==> src/rtl/ifu.sv <==
// ============================================================================
// Module   : ifu
// Purpose  : Instruction fetch unit. Pipelined imem requests with credit-based
//            flow control, in-order response queue, redirect flush/drop.
//            Optional macro IFU_BYPASS_EN: empty-queue response bypass to decode.
// Revision : 1.0 - initial release
// ============================================================================
`default_nettype none

module ifu #(
    parameter int                XLEN     = 64,
    parameter int                DEPTH    = 4,
    parameter logic [XLEN-1:0]   RESET_PC = 64'h0000_0000_8000_0000
) (
    input  logic            clk,
    input  logic            rst,
    output logic            imem_req_valid,
    input  logic            imem_req_ready,
    output logic [XLEN-1:0] imem_req_addr,
    input  logic            imem_resp_valid,
    input  logic [31:0]     imem_resp_instr,
    input  logic            redirect_valid,
    input  logic [XLEN-1:0] redirect_pc,
    output logic            instr_valid,
    input  logic            instr_ready,
    output logic [31:0]     instr,
    output logic [XLEN-1:0] instr_pc
);

    localparam int              c_PW   = $clog2(DEPTH);
    localparam int              c_CW   = c_PW + 1;
    localparam logic [c_CW:0]   c_FULL = (c_CW + 1)'(DEPTH);
    localparam logic [31:0]     c_NOP  = 32'h0000_0013;

    logic [XLEN-1:0] r_fetch_pc;
    logic [XLEN-1:0] r_resp_pc;
    logic [31:0]     r_q_instr [DEPTH];
    logic [XLEN-1:0] r_q_pc    [DEPTH];
    logic [c_PW-1:0] r_head;
    logic [c_PW-1:0] r_tail;
    logic [c_CW-1:0] r_count;
    logic [c_CW-1:0] r_inflight;
    logic [c_CW-1:0] r_drop;

    logic            w_credit_ok;
    logic            w_req_hs;
    logic            w_resp_keep;
    logic            w_q_empty;
    logic            w_bypass;
    logic            w_pop;
    logic            w_q_pop;
    logic            w_push;
    logic [XLEN-1:0] w_redir_pc;

    // Queued plus outstanding instructions never exceed DEPTH, so every
    // response is guaranteed a free slot.
    assign w_credit_ok    = ({1'b0, r_inflight} + {1'b0, r_count}) < c_FULL;
    assign imem_req_valid = !rst && !redirect_valid && w_credit_ok;
    assign imem_req_addr  = r_fetch_pc;
    assign w_req_hs       = imem_req_valid && imem_req_ready;
    assign w_redir_pc     = redirect_pc & ~XLEN'(3);

    assign w_resp_keep    = imem_resp_valid && (r_drop == '0) && !redirect_valid;
    assign w_q_empty      = (r_count == '0);

`ifdef IFU_BYPASS_EN
    assign w_bypass       = w_q_empty && w_resp_keep;
`else
    assign w_bypass       = 1'b0;
`endif

    assign instr_valid    = !w_q_empty || w_bypass;
    assign w_pop          = instr_valid && instr_ready && !redirect_valid;
    assign w_q_pop        = w_pop && !w_q_empty;
    assign w_push         = w_resp_keep && !(w_bypass && instr_ready);

    always_comb begin
        instr    = c_NOP;
        instr_pc = '0;
        if (!w_q_empty) begin
            instr    = r_q_instr[r_head];
            instr_pc = r_q_pc[r_head];
        end else if (w_bypass) begin
            instr    = imem_resp_instr;
            instr_pc = r_resp_pc;
        end
    end

    // r_resp_pc is the address of the next kept response: the stream is
    // sequential from the last redirect, and all older responses are dropped.
    always_ff @(posedge clk) begin
        if (rst) begin
            r_fetch_pc <= RESET_PC;
            r_resp_pc  <= RESET_PC;
            r_head     <= '0;
            r_tail     <= '0;
            r_count    <= '0;
            r_inflight <= '0;
            r_drop     <= '0;
        end else if (redirect_valid) begin
            r_fetch_pc <= w_redir_pc;
            r_resp_pc  <= w_redir_pc;
            r_head     <= '0;
            r_tail     <= '0;
            r_count    <= '0;
            r_inflight <= r_inflight - c_CW'(imem_resp_valid);
            r_drop     <= r_inflight - c_CW'(imem_resp_valid);
        end else begin
            if (w_req_hs)
                r_fetch_pc <= r_fetch_pc + XLEN'(4);
            if (w_resp_keep)
                r_resp_pc <= r_resp_pc + XLEN'(4);
            r_inflight <= r_inflight + c_CW'(w_req_hs) - c_CW'(imem_resp_valid);
            if (imem_resp_valid && (r_drop != '0))
                r_drop <= r_drop - c_CW'(1);
            if (w_push)
                r_tail <= r_tail + c_PW'(1);
            if (w_q_pop)
                r_head <= r_head + c_PW'(1);
            r_count <= r_count + c_CW'(w_push) - c_CW'(w_q_pop);
        end
    end

    always_ff @(posedge clk) begin
        if (w_push) begin
            r_q_instr[r_tail] <= imem_resp_instr;
            r_q_pc[r_tail]    <= r_resp_pc;
        end
    end

    a_resp_has_slot: assert property (@(posedge clk) disable iff (rst)
        imem_resp_valid |-> ((r_inflight != '0) &&
                             ((r_drop != '0) || redirect_valid || (r_count != c_CW'(DEPTH)))));

endmodule

`default_nettype wire
==> config.mk <==
export PLATFORM = asap7
export DESIGN_NAME = ifu
export DESIGN_NICKNAME = d
export VERILOG_FILES = /design/src/rtl/ifu.sv
export SDC_FILE = /design/constraint.sdc
export NUM_CORES = 1
export LEC_CHECK = 0
export BUFFER_PORTS_ARGS = -buffer_cell BUFx2_ASAP7_75t_R
export CAP_MARGIN = 20
export CELL_PAD_IN_SITES_DETAIL_PLACEMENT = 1
export CELL_PAD_IN_SITES_GLOBAL_PLACEMENT = 1
export CORE_UTILIZATION = 51
export CORNER = BC
export CTS_BUF_LIST = BUFx16f_ASAP7_75t_R
export DETAILED_ROUTE_END_ITERATION = 8
export PLACE_DENSITY_LB_ADDON = 0.1
export SYNTH_ARGS = -nofsm -noshare
export SYNTH_HDL_FRONTEND = slang
export SYNTH_SLANG_ARGS = --single-unit
==> constraint.sdc <==
# times in ps, capacitances in fF
create_clock -name clk -period 840 [get_ports clk]
set_input_delay 168 -clock clk [delete_from_list [all_inputs] [get_ports clk]]
set_output_delay 168 -clock clk [all_outputs]
set_load 0.5 [all_outputs]
==> asap7_excerpts/config.mk <==
# Excerpt of asap7/config.mk
# A value set with ?= is a default, which the design's own settings replace.
export DONT_USE_CELLS          = *x1p*_ASAP7* *xp*_ASAP7*
export DONT_USE_CELLS          += SDF* ICG*
export PLACE_DENSITY ?= 0.60
export MIN_ROUTING_LAYER       ?= M2
export MIN_CLK_ROUTING_LAYER   ?= M4
export MAX_ROUTING_LAYER       ?= M7
==> asap7_excerpts/tech.lef <==
# Excerpt of asap7/lef/asap7_tech_1x_201209.lef
LAYER M2
  TYPE ROUTING ;
  DIRECTION HORIZONTAL ;
  WIDTH 0.018 ;
  PITCH 0.045 0.036 ;
END M2
LAYER M3
  TYPE ROUTING ;
  DIRECTION VERTICAL ;
  PITCH 0.036 ;
  WIDTH 0.018 ;
END M3
LAYER M4
  TYPE ROUTING ;
  DIRECTION HORIZONTAL ;
  PITCH 0.048 ;
  WIDTH 0.024 ;
END M4
LAYER M5
  TYPE ROUTING ;
  DIRECTION VERTICAL ;
  PITCH 0.048 ;
  WIDTH 0.024 ;
END M5
LAYER M6
  TYPE ROUTING ;
  DIRECTION HORIZONTAL ;
  PITCH 0.064 ;
  WIDTH 0.032 ;
END M6
LAYER M7
  TYPE ROUTING ;
  DIRECTION VERTICAL ;
  PITCH 0.064 ;
  WIDTH 0.032 ;
  TYPE ROUTING ;
  DIRECTION VERTICAL ;
END M7
# Excerpt of asap7/lef/asap7sc7p5t_28_R_1x_220121a.lef
SITE asap7sc7p5t
  CLASS CORE ;
  SIZE 0.054 BY 0.270 ;
END asap7sc7p5t
==> asap7_excerpts/setRC.tcl <==
# Excerpt of asap7/setRC.tcl
# kohm/um and fF/um, for estimates until the routed wires are extracted.
set_layer_rc -layer M2 -resistance 4.62311E-02 -capacitance 1.84542E-01
set_layer_rc -layer M3 -resistance 3.63251E-02 -capacitance 1.53955E-01
set_layer_rc -layer M4 -resistance 2.03083E-02 -capacitance 1.89434E-01
set_layer_rc -layer M5 -resistance 1.93005E-02 -capacitance 1.71593E-01
set_layer_rc -layer M6 -resistance 1.18619E-02 -capacitance 1.76146E-01
set_layer_rc -layer M7 -resistance 1.25311E-02 -capacitance 1.47030E-01
set_wire_rc -signal -resistance 3.23151E-02 -capacitance 1.73323E-01
set_wire_rc -clock -resistance 5.13971E-02 -capacitance 1.44549E-01
==> asap7_excerpts/cells.lib <==
/* Excerpt of the cell library that the flow read, with its values unchanged. It holds, for a
   selection of cell families, the type with the most total area after synthesis (run 1). Some cells
   of the worst setup path after layout (run 1) are included. Delay tables are given for some arcs
   of that path. Units and nominal conditions, the same in each file, are given once. Everything
   else is left out. */
/* asap7/lib/NLDM/asap7sc7p5t_INVBUF_RVT_FF_nldm_220122.lib.gz */
library (asap7sc7p5t_INVBUF_RVT_FF_nldm_211120) {
  delay_model : table_lookup;
  capacitive_load_unit (1,ff);
  leakage_power_unit : "1pW";
  time_unit : "1ps";
  voltage_unit : "1V";
  nom_temperature : 0;
  nom_voltage : 0.77;
  operating_conditions (PVT_0P77V_0C) {
    process : 1;
    temperature : 0;
    voltage : 0.77;
  }
  lu_table_template (delay_template_7x7_x1) {
    variable_1 : input_net_transition;
    variable_2 : total_output_net_capacitance;
  }
  cell (BUFx2_ASAP7_75t_R) {
    area : 0.0729;
    leakage_power () {
      value : 86.9786;
    }
    pin (Y) {
      direction : output;
      function : "A";
    }
    pin (A) {
      direction : input;
      capacitance : 0.577042;
    }
  }
  cell (BUFx6f_ASAP7_75t_R) {
    area : 0.1458;
    pin (Y) {
      direction : output;
      function : "A";
      timing () {
        related_pin : "A";
        timing_sense : positive_unate;
        timing_type : combinational;
        cell_fall (delay_template_7x7_x1) {
          index_1 ("5, 10, 20, 40, 80, 160, 320");
          index_2 ("2.88, 5.76, 11.52, 23.04, 46.08, 92.16, 184.32");
          values ( \
            "11.6621, 13.293, 16.0337, 20.8956, 30.1405, 48.369, 84.7359", \
            "13.3651, 14.9841, 17.745, 22.5971, 31.841, 50.0699, 86.4332", \
            "16.4406, 18.0847, 20.795, 25.6444, 34.9128, 53.1437, 89.5148", \
            "20.8547, 22.59, 25.426, 30.38, 39.6808, 57.9089, 94.2168", \
            "27.0463, 28.9333, 31.9833, 37.1106, 46.4456, 64.7215, 101.006", \
            "35.7222, 37.8226, 41.1084, 46.4533, 55.8543, 74.0139, 110.301", \
            "48.2373, 50.5824, 54.2681, 60.1279, 69.7688, 87.9994, 124.265" \
          );
        }
      }
    }
    pin (A) {
      direction : input;
      capacitance : 1.33316;
    }
  }
  cell (INVx2_ASAP7_75t_R) {
    area : 0.05832;
    pin (Y) {
      direction : output;
      function : "!A";
      timing () {
        related_pin : "A";
        timing_sense : negative_unate;
        timing_type : combinational;
        cell_fall (delay_template_7x7_x1) {
          index_1 ("5, 10, 20, 40, 80, 160, 320");
          index_2 ("1.44, 2.88, 5.76, 11.52, 23.04, 46.08, 92.16");
          values ( \
            "4.47426, 6.20442, 9.5891, 16.3103, 29.6125, 56.3383, 109.688", \
            "5.5889, 7.70026, 11.1566, 17.8942, 31.1912, 57.9566, 111.218", \
            "7.02784, 9.84565, 14.151, 21.0103, 34.3626, 60.9401, 114.352", \
            "8.81972, 12.6278, 18.3764, 26.9845, 40.8532, 67.3162, 120.692", \
            "10.8972, 15.9492, 23.5895, 35.3561, 52.8341, 80.2448, 133.61", \
            "13.0908, 19.7824, 30.0078, 45.5245, 69.041, 104.484, 160.105", \
            "14.6247, 23.7224, 37.5652, 58.4144, 90.0868, 136.842, 207.862" \
          );
        }
      }
    }
    pin (A) {
      direction : input;
      capacitance : 1.32045;
    }
  }
}
/* asap7/lib/NLDM/asap7sc7p5t_OA_RVT_FF_nldm_211120.lib.gz */
library (asap7sc7p5t_OA_RVT_FF_nldm_211120) {
  cell (OA21x2_ASAP7_75t_R) {
    area : 0.10206;
    leakage_power () {
      value : 118.393;
    }
    pin (Y) {
      direction : output;
      function : "(A1 * B) + (A2 * B)";
    }
    pin (A1) {
      direction : input;
      capacitance : 0.618357;
    }
    pin (A2) {
      direction : input;
      capacitance : 0.64849;
    }
    pin (B) {
      direction : input;
      capacitance : 0.636321;
    }
  }
}
/* asap7/lib/NLDM/asap7sc7p5t_SIMPLE_RVT_FF_nldm_211120.lib.gz */
library (asap7sc7p5t_SIMPLE_RVT_FF_nldm_250407) {
  cell (NAND2x1_ASAP7_75t_R) {
    area : 0.08748;
    cell_leakage_power : 73.0228;
    leakage_power () {
      value : 73.0228;
    }
    pin (Y) {
      direction : output;
      function : "(!A) + (!B)";
    }
    pin (A) {
      direction : input;
      capacitance : 1.07898;
    }
    pin (B) {
      direction : input;
      capacitance : 1.08055;
    }
  }
}
/* asap7/lib/NLDM/asap7sc7p5t_SEQ_RVT_FF_nldm_220123.lib */
library (asap7sc7p5t_SEQ_RVT_FF_nldm_220123) {
  cell (DFFHQNx1_ASAP7_75t_R) {
    area : 0.2916;
    leakage_power () {
      value : 150.698;
    }
    pin (QN) {
      direction : output;
      function : "IQN";
    }
    pin (CLK) {
      direction : input;
      capacitance : 0.52201;
    }
    pin (D) {
      direction : input;
      capacitance : 0.62135;
    }
    ff (IQN,IQNN) {
      clocked_on : "CLK";
      next_state : "!D";
    }
  }
}
**Cells and area after synthesis (run 1), for the excerpt's cell types**

Instances and area:

| library cell | number | total area (µm²) |
|---|---|---|
| DFFHQNx1 | 515 | 150.174 |
| NAND2x1 | 392 | 34.292 |
| OA21x2 | 289 | 29.495 |
| BUFx2 | 273 | 19.902 |
| BUFx6f | 5 | 0.729 |
| other types (31) | 1587 | 147.593 |
| all cells | 3061 | 382.186 |

**Worst setup path after layout (run 1), arc by arc**

Loads are pin plus wire capacitance. Wire resistance can move a delay away from a plain table lookup.

- Kind: reg-to-output
- Launch clock arrival: 61.5 ps

Arc by arc:

| library cell | timing arc | edges | wire delay to the input (ps) | input slew (ps) | fanout | load capacitance (fF) | cell delay (ps) |
|---|---|---|---|---|---|---|---|
| DFFHQNx2 | CLK -> QN | rise -> rise | 0.0 | 12.3 | 46 | 37.31 | 92.3 |
| INVx2 | A -> Y | rise -> fall | 10.5 | 132.5 | 29 | 22.63 | 56.5 |
| BUFx6f | A -> Y | fall -> fall | 10.9 | 98.8 | 66 | 50.73 | 38.3 |
| OA211x2 | C -> Y | fall -> fall | 26.5 | 94.2 | 1 | 0.83 | 52.9 |
| OA21x2 | A1 -> Y | fall -> fall | 0.1 | 14.0 | 1 | 1.21 | 18.5 |
| BUFx2 | A -> Y | fall -> fall | 0.2 | 9.8 | 1 | 0.62 | 13.7 |

- Arrival: 382.0 ps
- Data required time: 672.0 ps
- Slack: 290.0 ps

==> results of run 1 <==
-- cell type report --
class | count | area share, %
Timing Repair Buffer | 278 | 5.29
Tie cell | 4 | 0.0435
Sequential cell | 515 | 37.4
Tap cell | 253 | 1.84
Inverter | 277 | 3.02
Clock inverter | 20 | 0.283
Clock buffer | 32 | 2.55
Multi-Input combinational cell | 1988 | 49.6
-- how the worst max path moves through the flow --
stage                                end  slack (ps)           start  cells after the start
after global placement      r_q_pc[2][7]         306  redirect_valid                      8
after global routing        instr_pc[48]         274       flip-flop                      5
after floorplan           imem_req_valid         417             rst                      4
final                       instr_pc[48]         290       flip-flop                      5
after detailed placement    r_q_pc[2][7]         310  redirect_valid                      8
after CTS                       instr[0]         297       flip-flop                      5
-- report_power, final --
group,switching (mW),leakage (nW),internal (mW),total [mW]
combinational,0.273,177,0.424,0.697
clock,0.340,11.1,0.355,0.695
sequential,0.176,80.9,1.25,1.43
total,0.788,269,2.03,2.82
-- metrics by stage --
step	util [%]	std cells	power (mW)
after global placement	52.4	3314	2.13
final	54.0	3367	2.82
after global routing	54.0	3367	2.90
after CTS	54.0	3367	2.83
after floorplan	-	3064	2.04
after detailed placement	52.4	3315	2.16
-- state kept, by name, summed over array words and instances, names as in the netlist, named ones only --
| register | count |
|---|---|
| r_head | 2 |
| imem_req_addr | 62 |
| r_q_pc | 248 |
| r_tail | 2 |
| r_drop | 3 |
| r_q_instr | 128 |
| r_count | 3 |
| r_inflight | 3 |
| r_resp_pc | 62 |
-- cell usage after synthesis (11+ instances only) --
| master | number |
|---|---|
| INVx1 | 277 |
| AND2x2 | 216 |
| OR4x1 | 80 |
| XNOR2x2 | 21 |
| OR5x1 | 27 |
| AND3x1 | 21 |
| NAND2x1 | 392 |
| OR3x1 | 100 |
| XOR2x2 | 11 |
| AOI21x1 | 139 |
| OA21x2 | 289 |
| AO21x1 | 170 |
| DFFHQNx1 | 515 |
| OR2x2 | 31 |
| AO32x1 | 45 |
| OA211x2 | 212 |
| BUFx2 | 273 |
| OAI21x1 | 55 |
| NOR2x1 | 124 |
-- kinds of logic (layout without fill, tap and decap cells) --
family | count (synthesis) | in the layout | synth area share (%)
buf+inv | 557 | 607 | 8.62
other cells | 1 | 4 | 0.0114
compound gates | 941 | 941 | 26.6
fa+ha+maj | 4 | 4 | 0.175
simple gates | 1011 | 1011 | 23.9
xor+xnor | 32 | 32 | 1.34
flops | 515 | 515 | 39.3
-- routing by layer --
| layer | part of all wire (%) | GRT usage [%] |
|---|---|---|
| M4 | 8.1 | 2.39 |
| M6 | 0 | 0 |
| M3 | 49 | 27.0 |
| M2 | 40 | 30.8 |
| M5 | 2.5 | 2.15 |
| M7 | 0 | 0 |
==> results_dict.tcl, run 1 <==
set metrics [dict create \
    clock_tree_from_tritoncts "built" \
    synthTopCellsByArea "DFFHQNx1 (39%), NAND2x1 (9.0%), OA21x2 (7.7%)" \
    timing.final.setup_violations 0 \
    m4_wirelength_um 772 \
    critPathTopFamily "buffers and inverters" \
    critical_path.cell_chain "INVx2, BUFx6f, OA211x2, OA21x2, BUFx2" \
    endpoint_kind "output port" \
    synth-seq-area-share_pct 39.3 \
    rsz0062_at_grt "no" \
    critical_path_class "flip-flop to output port" \
    leakage_power_figure_nw 269 \
    vias 27620 \
    synth-async-reset-ratio_pct 0 \
    tightestPinTransition_ps 257 \
    cpPeakStageDelay_ps 92 \
    layout_common_cells "DFFHQNx1 (513), NAND2x1 (392), OA21x2 (289)" \
    synth.avg_cell_area_um2 0.125 \
    clock_skew_ps 7.50 \
    synth_seq_cells 515 \
    route.antenna.remaining_nets 0 \
    first_global_vias 26245 \
    ys_types 36 \
    floorplan.core_area_um2 745 \
    synth_ff_type "DFFHQNx1" \
    post_route_cells_drive_above_1_share_pct 35.8 \
    initial_core_util_pct 51.3 \
    synth.yosys.warnings 1 \
    antenna_diode_count 0 \
    io_buffer_count 257 \
    power_per_cell_area_nw_per_um2 7020 \
    worst_ep_required_time_ps 672 \
    dieHeight_um 29.4 \
    power.ir.vdd_worst_mv 3.89 \
    wl_cell_um 2.83 \
    startpoint_of_the_lowest_slack_hold_path "r_q_pc[0][34]" \
    drt-total-wl_um 9520 \
    worst_slew_margin_rel_pct 19.7 \
    grt_start_max_net_pins 129 \
    cts_inserted_buffers 28 \
    detail_route.first_pass.iterations 4 \
    worst-endpoint-arrival_ps 382 \
    place_congestion 0.582 \
    worstHoldPathCells 1 \
    timing.final.ws_setup_ps 290 \
    overflow 0 \
    cts_hold_repair.buffers 0 \
    synthToLayoutAreaGrowth_pct 5.18 \
    timing.final.hold_violations 0 \
    hold_path_class "flip-flop to flip-flop" \
    post-place-ws_ps 310 \
    clock_root_buffer_master "BUFx16f" \
    cts_setup_buffers 0 \
    placed_area_um2 391 \
    worst-path-max-fanout 66 \
    worst_path_max_delay_cell "DFFHQNx2" \
    tritoncts_num_sinks 515 \
    cp.buffers_inverters 3 \
    finalWorstPathRequiredPeriod_ps 550 \
    post_cts_resized 0 \
    gr-usage-all-layers_pct 12.9 \
    worstRegToRegCells 10 \
    multiInputGateArea_um2 199 \
    path_clk_slew_ps 14 \
    chipWidth_um 29.4 \
    design.final.nets 3196 \
    routed-wl-m3_um 4670 \
    setup_tns_ps 0 \
    timing.rr.end "r_count[2]" \
    max-cap-violations 0 \
    worstSetupStartpointType "flip-flop" \
    synthesis.area_um2 382 \
    final_instance_area_um2 402 \
    rows 101 \
    drt-vias-per-instance 8.20 \
    final.fill_count 5240 \
    timing.final.crit_share_pct 65.5 \
    route.layer.m2.wl_um 3840 \
    yosys.area.top_type "DFFHQNx1" \
    r2r-start "r_count[0]" \
    fin_worst_hold_slack_ps 37.4 \
    timing.hold.worst_endpoint "r_q_pc[0][34]" \
    maxClockFrequency_mhz 1820 \
    regToRegSetupSlack_ps 376 \
    run_status "completed" \
    area.sequential_um2 150 \
    cts_max_path_buffers 3 \
    drc 0 \
    drt_iter0_drc 716 \
    cts_max_level 1 \
    synthDominantCellAreaShare_pct 39.3 \
    detailedPlacementHpwl_um 6290 \
    finalMaxSlewViolations 0 \
    clock_latency_on_the_worst_skew_pair_ps 66 \
    floorplan.die_area_um2 863 \
    syn-instance-count 3061 \
    most_common_cell_after_layout_fill_and_taps_aside "DFFHQNx1" \
    io_pins 264 \
    first_pass_grt_wire_length_um 14400 \
]
Power figures use the tool's default switching activity.
==> run 2: changes to the inputs <==
--- a/config.mk
+++ b/config.mk
@@ -5,11 +5,12 @@
 export SDC_FILE = /design/constraint.sdc
 export NUM_CORES = 1
 export LEC_CHECK = 0
+export ABC_AREA = 1
 export BUFFER_PORTS_ARGS = -buffer_cell BUFx2_ASAP7_75t_R
 export CAP_MARGIN = 20
 export CELL_PAD_IN_SITES_DETAIL_PLACEMENT = 1
 export CELL_PAD_IN_SITES_GLOBAL_PLACEMENT = 1
-export CORE_UTILIZATION = 51
+export CORE_UTILIZATION = 48
 export CORNER = BC
 export CTS_BUF_LIST = BUFx16f_ASAP7_75t_R
 export DETAILED_ROUTE_END_ITERATION = 8
==> constraint.sdc (replaced) <==
# times in ps, capacitances in fF
create_clock -name clk -period 573 [get_ports clk]
set_input_delay 114.6 -clock clk [delete_from_list [all_inputs] [get_ports clk]]
set_output_delay 114.6 -clock clk [all_outputs]
set_load 0.5 [all_outputs]
==> run 2 against run 1 <==
  * The flow now finishes with violations (max-slew violations)
  * Worst hold slack improved by 7.8 ps
  * Synthesized cell count rose by 6.6%
  * Sequential power rose by 39%
  * Clock skew rose by 1.5 ps
  * Count of clock-buffer cells in the layout fell by 2
  * Non-clock buffer count rose by 17
  * Cell count rose by 9.0%
  * Sequential share of layout area fell by 2.3 points
  * Critical path depth rose by 2
  * Routed wire length rose by 6.0%
  * Die area rose by 11%
  * Highest routed layer unchanged
==> results_dict.tcl, run 2 <==
set metrics [dict create \
    drt-vias-per-instance 7.81 \
    io_buffer_count 257 \
    clock_tree_from_tritoncts "built" \
    tritoncts_num_sinks 515 \
    synth-seq-area-share_pct 37.5 \
    multiInputGateArea_um2 227 \
    placed_area_um2 416 \
    clock_skew_ps 8.97 \
    grt_start_max_net_pins 138 \
    worstSetupStartpointType "flip-flop" \
    finalMaxSlewViolations 21 \
    synth_seq_cells 515 \
    clock_power_share_pct 25.4 \
    worst-path-max-fanout 65 \
    switchingPower_mw 1.14 \
    synthToLayoutAreaGrowth_pct 6.85 \
    detail_route.first_pass.iterations 6 \
    synth_common_cells "AO21x1 (616), DFFHQNx1 (515), NAND2x1 (461)" \
    finalWorstPathRequiredPeriod_ps 492 \
    io_pins 264 \
    rsz0062_at_grt "no" \
    vias 28651 \
    route.antenna.remaining_nets 0 \
    overflow 0 \
    fin_worst_hold_slack_ps 45.2 \
    synth_ff_type "DFFHQNx1" \
    clock_root_buffer_master "BUFx16f" \
    setup_tns_ps 0 \
    registers.top_by_ff_count "r_q_pc" \
    yosys.area.top_type "DFFHQNx1" \
    worst_ep_required_time_ps 458 \
    power_per_cell_area_nw_per_um2 9320 \
    detailedPlacementHpwl_um 7160 \
    worst_slew_margin_rel_pct -3.22 \
    violations "max-slew violations" \
    endpoint_kind "output port" \
    max-cap-violations 0 \
    cts_hold_repair.buffers 0 \
    share_seq_of_total_power_pct 49.9 \
    final_instance_area_um2 428 \
    clock_latency_on_the_worst_skew_pair_ps 66 \
    antenna_diode_count 0 \
    path_clk_slew_ps 15 \
    first_global_vias 27306 \
    place_congestion 0.574 \
    synthTopCellsByArea "DFFHQNx1 (37%), AO21x1 (13%), NAND2x1 (10%)" \
    largest_registers "r_q_pc x248, r_q_instr x128" \
    most_common_cell_after_layout_fill_and_taps_aside "AO21x1" \
    chipWidth_um 30.9 \
    drc 0 \
    maxClockFrequency_mhz 2030 \
    floorplan.core_area_um2 825 \
    timing.final.setup_violations 0 \
    critical_path_class "flip-flop to output port" \
    synthesis.area_um2 401 \
    hold_path_class "flip-flop to flip-flop" \
    worst-endpoint-arrival_ps 378 \
    dieHeight_um 30.9 \
    first_pass_grt_wire_length_um 15200 \
    power.ir.vdd_worst_mv 4.51 \
    design.final.nets 3485 \
    gr-usage-all-layers_pct 12.3 \
    timing.final.hold_violations 0 \
    floorplan.die_area_um2 954 \
    tightestPinTransition_ps 330 \
    leakage_power_figure_nw 258 \
    final.fill_count 5704 \
    syn-instance-count 3264 \
    synth.yosys.warnings 1 \
    ys_types 35 \
    drt-total-wl_um 10100 \
    rows 106 \
    drt_iter0_drc 500 \
    cts_setup_buffers 0 \
    sw_frac_of_total_pct 28.5 \
    cts_inserted_buffers 28 \
    layout_common_cells "AO21x1 (616), DFFHQNx1 (513), NAND2x1 (461)" \
    cts_max_level 1 \
    post_cts_resized 0 \
    power.combinational.fraction_pct 24.7 \
    run_status "finished, violations left" \
    area.sequential_um2 150 \
    synth.avg_cell_area_um2 0.123 \
    synth-async-reset-ratio_pct 0 \
    initial_core_util_pct 48.5 \
    wl_cell_um 2.75 \
    largest_reg_flops 248 \
    power_report.internal_total_mw 2.85 \
    cts_max_path_buffers 3 \
    timing.final.crit_share_pct 85.9 \
    post_route_cells_drive_above_1_share_pct 21.8 \
    synth.most_common_cell "AO21x1" \
    synthDominantCellAreaShare_pct 37.5 \
]
run 2: routing by layer:
| metal | GRT usage [%] | wire length [µm] | up-vias |
|---|---|---|---|
| M1 | - | - | 10986 |
| M2 | 29.1 | 4080 | 16325 |
| M3 | 26.6 | 5110 | 1191 |
| M4 | 2.47 | 741 | 149 |
| M5 | 1.33 | 150 | 0 |
| M6 | 0 | 0 | 0 |
| M7 | 0 | 0 | - |
run 2: area by class of cell:
cell class / count / area share (%)
clock buffers: 30 / 2.25
inverters: 180 / 1.86
clock inverters: 22 / 0.545
flip-flops and latches: 515 / 35.1
multi-input cells: 2357 / 52.9
repair buffers: 295 / 5.44
well taps: 266 / 1.81
tie cells: 4 / 0.0409
run 2: logic make-up (layout without fill, tap and decap cells):
family	Yosys count	after routing	share of synthesized area, %
AND/OR/NAND/NOR	1098	1098	24.8
other	1	4	0.0109
adder cells (fa/ha/maj)	3	3	0.135
flip-flops	515	515	37.5
AO/OA/AOI/OAI	1229	1229	30.5
XOR/XNOR	27	27	1.08
buffers and inverters	391	527	5.99
run 2: power by group through the flow:
stage	Combinational, mW	Clock, mW	Sequential [mW]
2_1_floorplan	0.859	0	2.02
3_3_place_gp	0.962	0	2.03
6_report	0.984	1.01	1.99
5_1_grt	1.03	1.06	2.01
3_5_place_dp	0.977	0	2.04
4_1_cts	0.982	1.02	1.99
run 2: critical path, cell delays in order (launching register included):
cell and delay [ps]:
DFFHQNx3 93, INVx3 39, BUFx16f 30, BUFx3 36
AO21x1 28, AO21x1 17, AOI21x1 11, BUFx2 18
run 2: final timing paths:
check             slack, ps  depth (start not counted)       endpoint    startpoint
setup / recovery         81                          7      instr[13]     flip-flop
setup reg to reg        211                          9  r_resp_pc[39]     r_drop[0]
hold reg to reg          45                          2   r_q_pc[0][4]  r_q_pc[0][4]
hold / removal           45                          2   r_q_pc[0][4]  r_q_pc[0][4]
run 2: stage by stage:
| step | util [%] | std cells | power [mW] | setup slack, ps |
|---|---|---|---|---|
| after floorplan | - | 3267 | 2.88 | 220 |
| after global placement | 50.4 | 3616 | 2.99 | 132 |
| after detailed placement | 50.4 | 3616 | 3.02 | 134 |
| after CTS | 51.8 | 3668 | 4.00 | 60.6 |
| after global routing | 51.9 | 3669 | 4.09 | 57.1 |
| final | 51.9 | 3669 | 3.99 | 80.6 |
==> run 3: changes to the inputs <==
--- a/config.mk
+++ b/config.mk
@@ -10,7 +10,8 @@
 export CAP_MARGIN = 20
 export CELL_PAD_IN_SITES_DETAIL_PLACEMENT = 1
 export CELL_PAD_IN_SITES_GLOBAL_PLACEMENT = 1
-export CORE_UTILIZATION = 48
+export CORE_ASPECT_RATIO = 0.6
+export CORE_UTILIZATION = 43
 export CORNER = BC
 export CTS_BUF_LIST = BUFx16f_ASAP7_75t_R
 export DETAILED_ROUTE_END_ITERATION = 8
==> constraint.sdc (replaced) <==
# times in ps, capacitances in fF
create_clock -name clk -period 430 [get_ports clk]
set_input_delay 86 -clock clk [delete_from_list [all_inputs] [get_ports clk]]
set_output_delay 86 -clock clk [all_outputs]
set_load 0.5 [all_outputs]
==> run 3 against run 2 <==
  * The run now ends clean
  * Sequential share of layout area is 0.054 points lower
  * Critical path depth is 1 lower
  * Sequential power is 33% higher
  * Power is 32% higher
  * Register-to-register slack worse by 76 ps
  * Critical path type unchanged
==> results_dict.tcl, run 3 (same netlist as run 2, synthesis figures left out) <==
set metrics [dict create \
    worst_ep_required_time_ps 344 \
    floorplan.die_area_um2 1060 \
    leakage_power_figure_nw 261 \
    run_status "completed" \
    drt-vias-per-instance 8.03 \
    drt_iter0_drc 471 \
    tritoncts_num_sinks 515 \
    stdcell_count 3641 \
    gr-usage-all-layers_pct 12.1 \
    tightestPinTransition_ps 223 \
    rsz0062_at_grt "no" \
    placed_area_um2 417 \
    vias 29248 \
    clock_root_buffer_master "BUFx16f" \
    drt-total-wl_um 10900 \
    power.ir.vdd_worst_mv 3.86 \
    post_cts_resized 0 \
    finalWorstPathRequiredPeriod_ps 419 \
    detailedPlacementHpwl_um 8030 \
    maxClockFrequency_mhz 2390 \
    rows 87 \
    placed_cells 3591 \
    timing.final.crit_share_pct 97.3 \
    cts_hold_repair.buffers 0 \
    worstSetupStartpointType "flip-flop" \
    layout_common_cells "AO21x1 (616), DFFHQNx1 (513), NAND2x1 (461)" \
    clock_skew_ps 12.5 \
    power_per_cell_area_nw_per_um2 12300 \
    critical_path_class "flip-flop to output port" \
    wl_cell_um 3.01 \
    first_pass_grt_wire_length_um 16100 \
    largest_registers "r_q_pc x248, r_q_instr x128" \
    design.final.nets 3508 \
    worst_slew_margin_rel_pct 30.2 \
    timing.final.hold_violations 0 \
    initial_core_util_pct 43.3 \
    final_instance_area_um2 429 \
    drc 0 \
    place_congestion 0.623 \
    setup_tns_ps 0 \
    worst-endpoint-arrival_ps 333 \
    finalMaxSlewViolations 0 \
    first_global_vias 27517 \
    timing.final.setup_violations 0 \
    clock_latency_on_the_worst_skew_pair_ps 69 \
    worst-path-max-fanout 94 \
    detail_route.first_pass.iterations 3 \
    route.antenna.remaining_nets 0 \
    cts_inserted_buffers 26 \
    most_common_cell_after_layout_fill_and_taps_aside "AO21x1" \
    grt_start_max_net_pins 125 \
    hold_path_class "input pin to flip-flop" \
    cts_max_level 1 \
    largest_reg_flops 248 \
    antenna_diode_count 0 \
    max-cap-violations 0 \
    registers.top_by_ff_count "r_q_pc" \
    post_route_cells_drive_above_1_share_pct 22.3 \
    dieHeight_um 25.6 \
    synthToLayoutAreaGrowth_pct 7.01 \
    overflow 0 \
    endpoint_kind "output port" \
    chipWidth_um 41.4 \
    floorplan.core_area_um2 925 \
    io_pins 264 \
    path_clk_slew_ps 18 \
    final.fill_count 5975 \
    io_buffer_count 257 \
    clock_tree_from_tritoncts "built" \
    cts_max_path_buffers 3 \
]
run 3: final cells by class:
class	count	area [µm²]	area share (%)
tie cells	4	0.175	0.0408
multi-input cells	2357	227	52.9
inverters	180	7.96	1.86
repair buffers	320	26.2	6.12
well taps	218	6.36	1.48
flip-flops and latches	515	150	35.0
clock inverters	19	2.08	0.486
clock buffers	28	8.98	2.10
run 3: layer usage:
layer,vias to the layer above,part of all wire (%),global-route usage [%],wire length (µm)
M7,-,0,0,0
M5,2,2.2,1.40,246
M4,265,9.6,3.82,1050
M2,16441,44,31.0,4810
M3,1510,44,22.8,4840
M6,0,0,0,0
M1,11030,-,-,-
run 3: critical path: stages (launching register included):
cell	delay (ps)
DFFHQNx3	67
BUFx6f	29
BUFx16f	29
AO21x1	34
AO21x1	18
AOI21x1	8
BUFx2	17
run 3: final timing paths:
path                        from               end  slack, ps  cells past startpoint
hold reg to reg    r_q_pc[0][12]     r_q_pc[0][12]         45                      2
setup reg to reg       r_drop[0]     r_q_pc[0][10]        135                      7
setup / recovery       flip-flop      instr_pc[28]         11                      6
hold / removal    redirect_pc[4]  imem_req_addr[4]         34                      3
run 3: report_power, final:
| group | total, mW | leakage (nW) | switching (mW) | internal (mW) |
|---|---|---|---|---|
| Combinational | 1.32 | 178 | 0.579 | 0.740 |
| Sequential | 2.65 | 72.8 | 0.262 | 2.39 |
| Clock | 1.30 | 10.1 | 0.682 | 0.619 |
run 3: metrics by stage:
step | setup slack (ps) | util, % | total power, mW | hold WS, ps
2_1_floorplan | 106 | - | 3.83 | 42.6
3_3_place_gp | 88.2 | 45.1 | 4.01 | 44.2
6_report | 11.4 | 46.4 | 5.27 | 33.8
4_1_cts | 22.0 | 46.3 | 5.29 | 26.6
3_5_place_dp | 92.8 | 45.1 | 4.04 | 44.8
5_1_grt | 9.67 | 46.4 | 5.41 | 28.5
run 3: timing repair:
item / CTS / global route
endpoints found under the hold margin: 0 / 0
setup buffers: 0 / 1
endpoints found under the setup margin: 0 / 15
